$ cat src/rtl/div_ctrl.sv
// rtl/div_ctrl.sv - multi-cycle restoring divider sequencer for MIPS DIV/DIVU
//
// Purpose: accepts a divide request from the EX stage, latches the operands and
// runs one restoring-division iteration per cycle. It stalls the pipeline while
// busy and pulses result_valid_o for the HI/LO write.
//
// Ports:
//   clk, rst             clock, synchronous active-high reset
//   start_i, signed_i    divide request (sampled in IDLE), 1 = DIV, 0 = DIVU
//   dividend_i/divisor_i rs / rt operands, latched at accept
//   cancel_i             flush/exception, aborts an operation in flight
//   stall_o              pipeline stall request (combinational)
//   busy_o               high whenever the sequencer is not idle
//   result_valid_o       one-cycle pulse, hi_o/lo_o valid (HI/LO write enable)
//   hi_o / lo_o          remainder / quotient, held until the next result

module div_ctrl #(
   parameter int WIDTH = 32
) (
   input  logic             clk,
   input  logic             rst,
   input  logic             start_i,
   input  logic             signed_i,
   input  logic [WIDTH-1:0] dividend_i,
   input  logic [WIDTH-1:0] divisor_i,
   input  logic             cancel_i,
   output logic             stall_o,
   output logic             busy_o,
   output logic             result_valid_o,
   output logic [WIDTH-1:0] hi_o,
   output logic [WIDTH-1:0] lo_o
);

   localparam int CW = (WIDTH > 1) ? $clog2(WIDTH) : 1;
   localparam logic [CW-1:0] LAST = CW'(WIDTH - 1);

   typedef enum logic [1:0] {IDLE, ZERO, RUN, DONE} state_t;

   state_t           state;
   logic [WIDTH:0]   rem;
   logic [WIDTH-1:0] quo;
   logic [WIDTH-1:0] dvsr;
   logic [CW-1:0]    count;
   logic             neg_q;
   logic             neg_r;

   logic             accept;
   logic             dvd_neg;
   logic             dvs_neg;
   logic [WIDTH-1:0] dvd_mag;
   logic [WIDTH-1:0] dvs_mag;
   logic [WIDTH+1:0] trial;
   logic [WIDTH:0]   rem_nxt;
   logic [WIDTH-1:0] quo_nxt;

   assign accept  = (state == IDLE) && start_i && !cancel_i;
   assign dvd_neg = signed_i && dividend_i[WIDTH-1];
   assign dvs_neg = signed_i && divisor_i[WIDTH-1];
   // Negating the most negative value wraps to itself, which is still the
   // correct magnitude when read as unsigned.
   assign dvd_mag = dvd_neg ? -dividend_i : dividend_i;
   assign dvs_mag = dvs_neg ? -divisor_i : divisor_i;

   // One restoring step: shift {rem,quo} left by one, then trial-subtract.
   // The extra top bit of trial is the borrow (trial negative).
   assign trial   = {rem, quo[WIDTH-1]} - {2'b00, dvsr};
   assign rem_nxt = trial[WIDTH+1] ? {rem[WIDTH-1:0], quo[WIDTH-1]} : trial[WIDTH:0];
   assign quo_nxt = {quo[WIDTH-2:0], ~trial[WIDTH+1]};

   assign stall_o = accept || (state == RUN) || (state == ZERO);
   assign busy_o  = (state != IDLE);

   always_ff @(posedge clk) begin
      if (rst) begin
         state          <= IDLE;
         rem            <= '0;
         quo            <= '0;
         dvsr           <= '0;
         count          <= '0;
         neg_q          <= 1'b0;
         neg_r          <= 1'b0;
         result_valid_o <= 1'b0;
         hi_o           <= '0;
         lo_o           <= '0;
      end else begin
         result_valid_o <= 1'b0;
         case (state)
            IDLE: begin
               if (accept) begin
                  count <= '0;
                  dvsr  <= dvs_mag;
                  if (divisor_i == '0) begin
                     // Divide by zero: fixed result, raw dividend, no sign fix.
                     quo   <= '1;
                     rem   <= {1'b0, dividend_i};
                     neg_q <= 1'b0;
                     neg_r <= 1'b0;
                     state <= ZERO;
                  end else begin
                     quo   <= dvd_mag;
                     rem   <= '0;
                     neg_q <= dvd_neg ^ dvs_neg;
                     neg_r <= dvd_neg;
                     state <= RUN;
                  end
               end
            end
            ZERO: begin
               if (cancel_i) begin
                  state <= IDLE;
               end else begin
                  state          <= DONE;
                  result_valid_o <= 1'b1;
                  hi_o           <= rem[WIDTH-1:0];
                  lo_o           <= quo;
               end
            end
            RUN: begin
               if (cancel_i) begin
                  state <= IDLE;
               end else begin
                  rem   <= rem_nxt;
                  quo   <= quo_nxt;
                  count <= count + 1'b1;
                  // Results are registered from the final iteration's next
                  // values so they are already valid during DONE.
                  if (count == LAST) begin
                     state          <= DONE;
                     result_valid_o <= 1'b1;
                     lo_o           <= neg_q ? -quo_nxt : quo_nxt;
                     hi_o           <= neg_r ? -rem_nxt[WIDTH-1:0] : rem_nxt[WIDTH-1:0];
                  end
               end
            end
            DONE: begin
               state <= IDLE;
            end
            default: state <= IDLE;
         endcase
      end
   end

endmodule

$ cat config.mk
export PLATFORM = asap7
export DESIGN_NAME = div_ctrl
export DESIGN_NICKNAME = d
export VERILOG_FILES = /design/src/rtl/div_ctrl.sv
export SDC_FILE = /design/constraint.sdc
export NUM_CORES = 1
export LEC_CHECK = 0
export BUFFER_PORTS_ARGS = -buffer_cell BUFx2_ASAP7_75t_R
export CAP_MARGIN = 0
export CORE_UTILIZATION = 50
export CORNER = BC
export DETAILED_ROUTE_END_ITERATION = 10
export PLACE_DENSITY = 0.72
export SLEW_MARGIN = 20
export SYNTH_ARGS = -nofsm -noshare
export SYNTH_HDL_FRONTEND = slang
export SYNTH_SLANG_ARGS = --single-unit
$ cat constraint.sdc
# times in ps, capacitances in fF
create_clock -name clk -period 960 [get_ports clk]
set_clock_uncertainty 20 [all_clocks]
set_input_delay 288 -clock clk [delete_from_list [all_inputs] [get_ports clk]]
set_output_delay 288 -clock clk [all_outputs]
set_load 1 [all_outputs]
==> results.txt <==
crit-path cells - BUFx2 > OR5x1 > OR4x1 > OR3x1 > OR3x1 > OR4x1 > OR5x1 > OR4x1 > OR4x1 > OR5x1 > OR2x2 > NOR2x2 > NAND2x1 > OA211x2 > AOI211x1
FF+latch count, synth - 171
Worst-path clk slew - 14 ps
post-layout worst setup margin - 211 ps
unrepaired setup endpoints after global routing - false
Mean Syn Cell Area - 0.122 um^2
wire length per cell - 2.76 um
# rows - 76
Inst Count DP - 1901
CP max-delay cell - OR5x1
Worst setup EP type - register
num ports - 136
root cell of the clock tree - BUFx4
pwr dens - 4700 mW/mm^2
synthesized net count - 1812
R2R Setup Slk - 334 ps
Remaining DRCs - 0
first-pass GRT wire length - 8010 um
finished layout cell area - 224 um^2
CP Class - input pin to register
Initial Utilization - 50.4%
worst min path class - register to register
period utilisation layout - 78.0%
leakage power - 155 nW
WP data arrival - 778 ps
core area - 422 um^2
commonest non-fill, non-tap cell in the layout - AO21x1
post-DP HPWL - 3940 um
Worst-Skew Late Latency - 71 ps
Remaining Overflow, GRT - 0
Peak VDD IR - 1.58 mV
hold depth - 1
Tightest Pin Transition - 228 ps
overall via count from detail_route - 16800
clock sink total - 171
largest stage delay on the critical path - 48 ps
drt pass-1 iters - 4
Final min period - 749 ps
dpl ws - 147 ps
max_cap viols - 0
slew margin rel. - 28.9%
postcts setup bufs - 0
Critical Path Fanout Max - 32
Antenna Cells - 0
fill count - 2187
CTS tree - done
Syn Std Cell Area - 213 um^2
register area - 49.9 um^2
share of cells above drive strength 1 - 42.3%
die area - 512 um^2
multi-input logic area - 147 um^2
Post-synth ARST share - 0%
vias in the first global route - 14900
Ys Warns - 1
Critical Path Source Type - input pin
WP data required - 989 ps
H-tree Lvls - 4
Pins Over Slew Limit - 0
die height - 22.6 um
most frequent cells in the layout - AO21x1 (180), DFFHQNx1 (171), XNOR2x2 (146), BUFx2 (136), OA211x2 (133)
fin nets - 1838
Fmax - 1.33 GHz
Placed Area - 218 um^2
GRT Util Overall - 12.4%
Synth Flop Type - DFFHQNx1
DRT iter0 DRCs - 453
Setup Viol. Count Final - 0
Fin. Hold Viols - 0
port bufs - 135
Synth cell types - 40
RePlAce Congestion - 0.611
area grow syn2layout - 5.57%
Routed Antenna Nets - 0
Die W - 22.6 um
post-route insts no fill - 1933
vias per cell - 8.69
Seq/Total Area, Yosys - 23.5%
status - complete, no violations
CTS buffer count - 17
largest net degree at the start of global routing - 90
CTS Buffer Depth - 2
CTS resizes - 0
final WL - 5330 um
Hold Buf Count CTS - 0
Worst Reg2Reg Path Length in Cells - 16
setup_tns - 0 ps
crit-path most repeated cell - OR4x1
Syn Inst Count - 1742
## worst max-delay path, delay by kind of cell
family,cells,cell delay (ps)
AOI/OAI and AO/OA,2,41
buffers and inverters,1,14
and+or+nand+nor,12,424
## metal layers
layer,vias to the layer above,GRT usage (%),routed length [um]
M5,2,3.60,203
M6,0,0,2
M7,-,0,0
M4,158,2.80,565
M1,6272,-,-
M2,9195,28.3,1930
M3,1166,25.3,2620
## sequential cells by signal, summed over array words and instances, names as in the netlist, 2 cells and up
name,flops
lo_o,32
hi_o,32
state,2
dvsr,32
quo,32
count,5
rem,33
## report_power, final
part / internal (mW) / switching (mW)
registers: 0.284 / 0.0251
clock network: 0.175 / 0.117
logic: 0.242 / 0.211
## cell usage after synthesis (all sizes together) (30+ instances only)
cell | instances | share of area, %
AO21 | 180 | 7.4
DFFHQN | 171 | 23
XNOR2 | 146 | 11
BUF | 135 | 4.7
OA211 | 133 | 7.3
INV | 132 | 2.7
AND2 | 108 | 4.4
NAND2 | 98 | 4.0
AND3 | 94 | 3.9
OA21 | 92 | 4.4
AO221 | 52 | 3.6
OR3 | 51 | 2.1
XOR2 | 47 | 3.5
NOR2 | 44 | 1.8
AOI211 | 39 | 3.2
OAI21 | 39 | 2.1
AND4 | 30 | 1.4
## metrics by stage
| stage | total power [mW] | util [%] | hold slack, ps |
|---|---|---|---|
| CTS | 1.05 | 53.2 | 20.8 |
| detailed placement | 0.765 | 51.6 | 20.1 |
| finish | 1.06 | 53.2 | 20.4 |
| floorplan | 0.720 | - | 19.0 |
| global route | 1.08 | 53.2 | 22.7 |
| global placement | 0.762 | 51.6 | 20.4 |
## layout make-up
cell class,instances,area share [%]
multi-input combinational,1304,65.5
timing repair buffer,142,4.68
tap,152,1.97
sequential,171,22.2
clock inverter,6,0.461
inverter,132,2.58
clock buffer,26,2.57
## logic make-up after synthesis
group / Yosys count / synth area share (%)
DFF: 171 / 23.5
and+or+nand+nor: 496 / 21.2
AOI/OAI and AO/OA: 600 / 32.4
buffers and inverters: 267 / 7.42
adders and majority gates: 15 / 0.960
xor gates and xnor gates: 193 / 14.6
## path summary, 6_finish.rpt
path | startpoint | to
hold / removal | count[3] | count[3]
setup reg to reg | dvsr[0] | hi_o[24]
setup / recovery | divisor_i[3] | rem[27]
hold reg to reg | count[3] | count[3]
No activity file was read; power rests on OpenSTA's default activity.
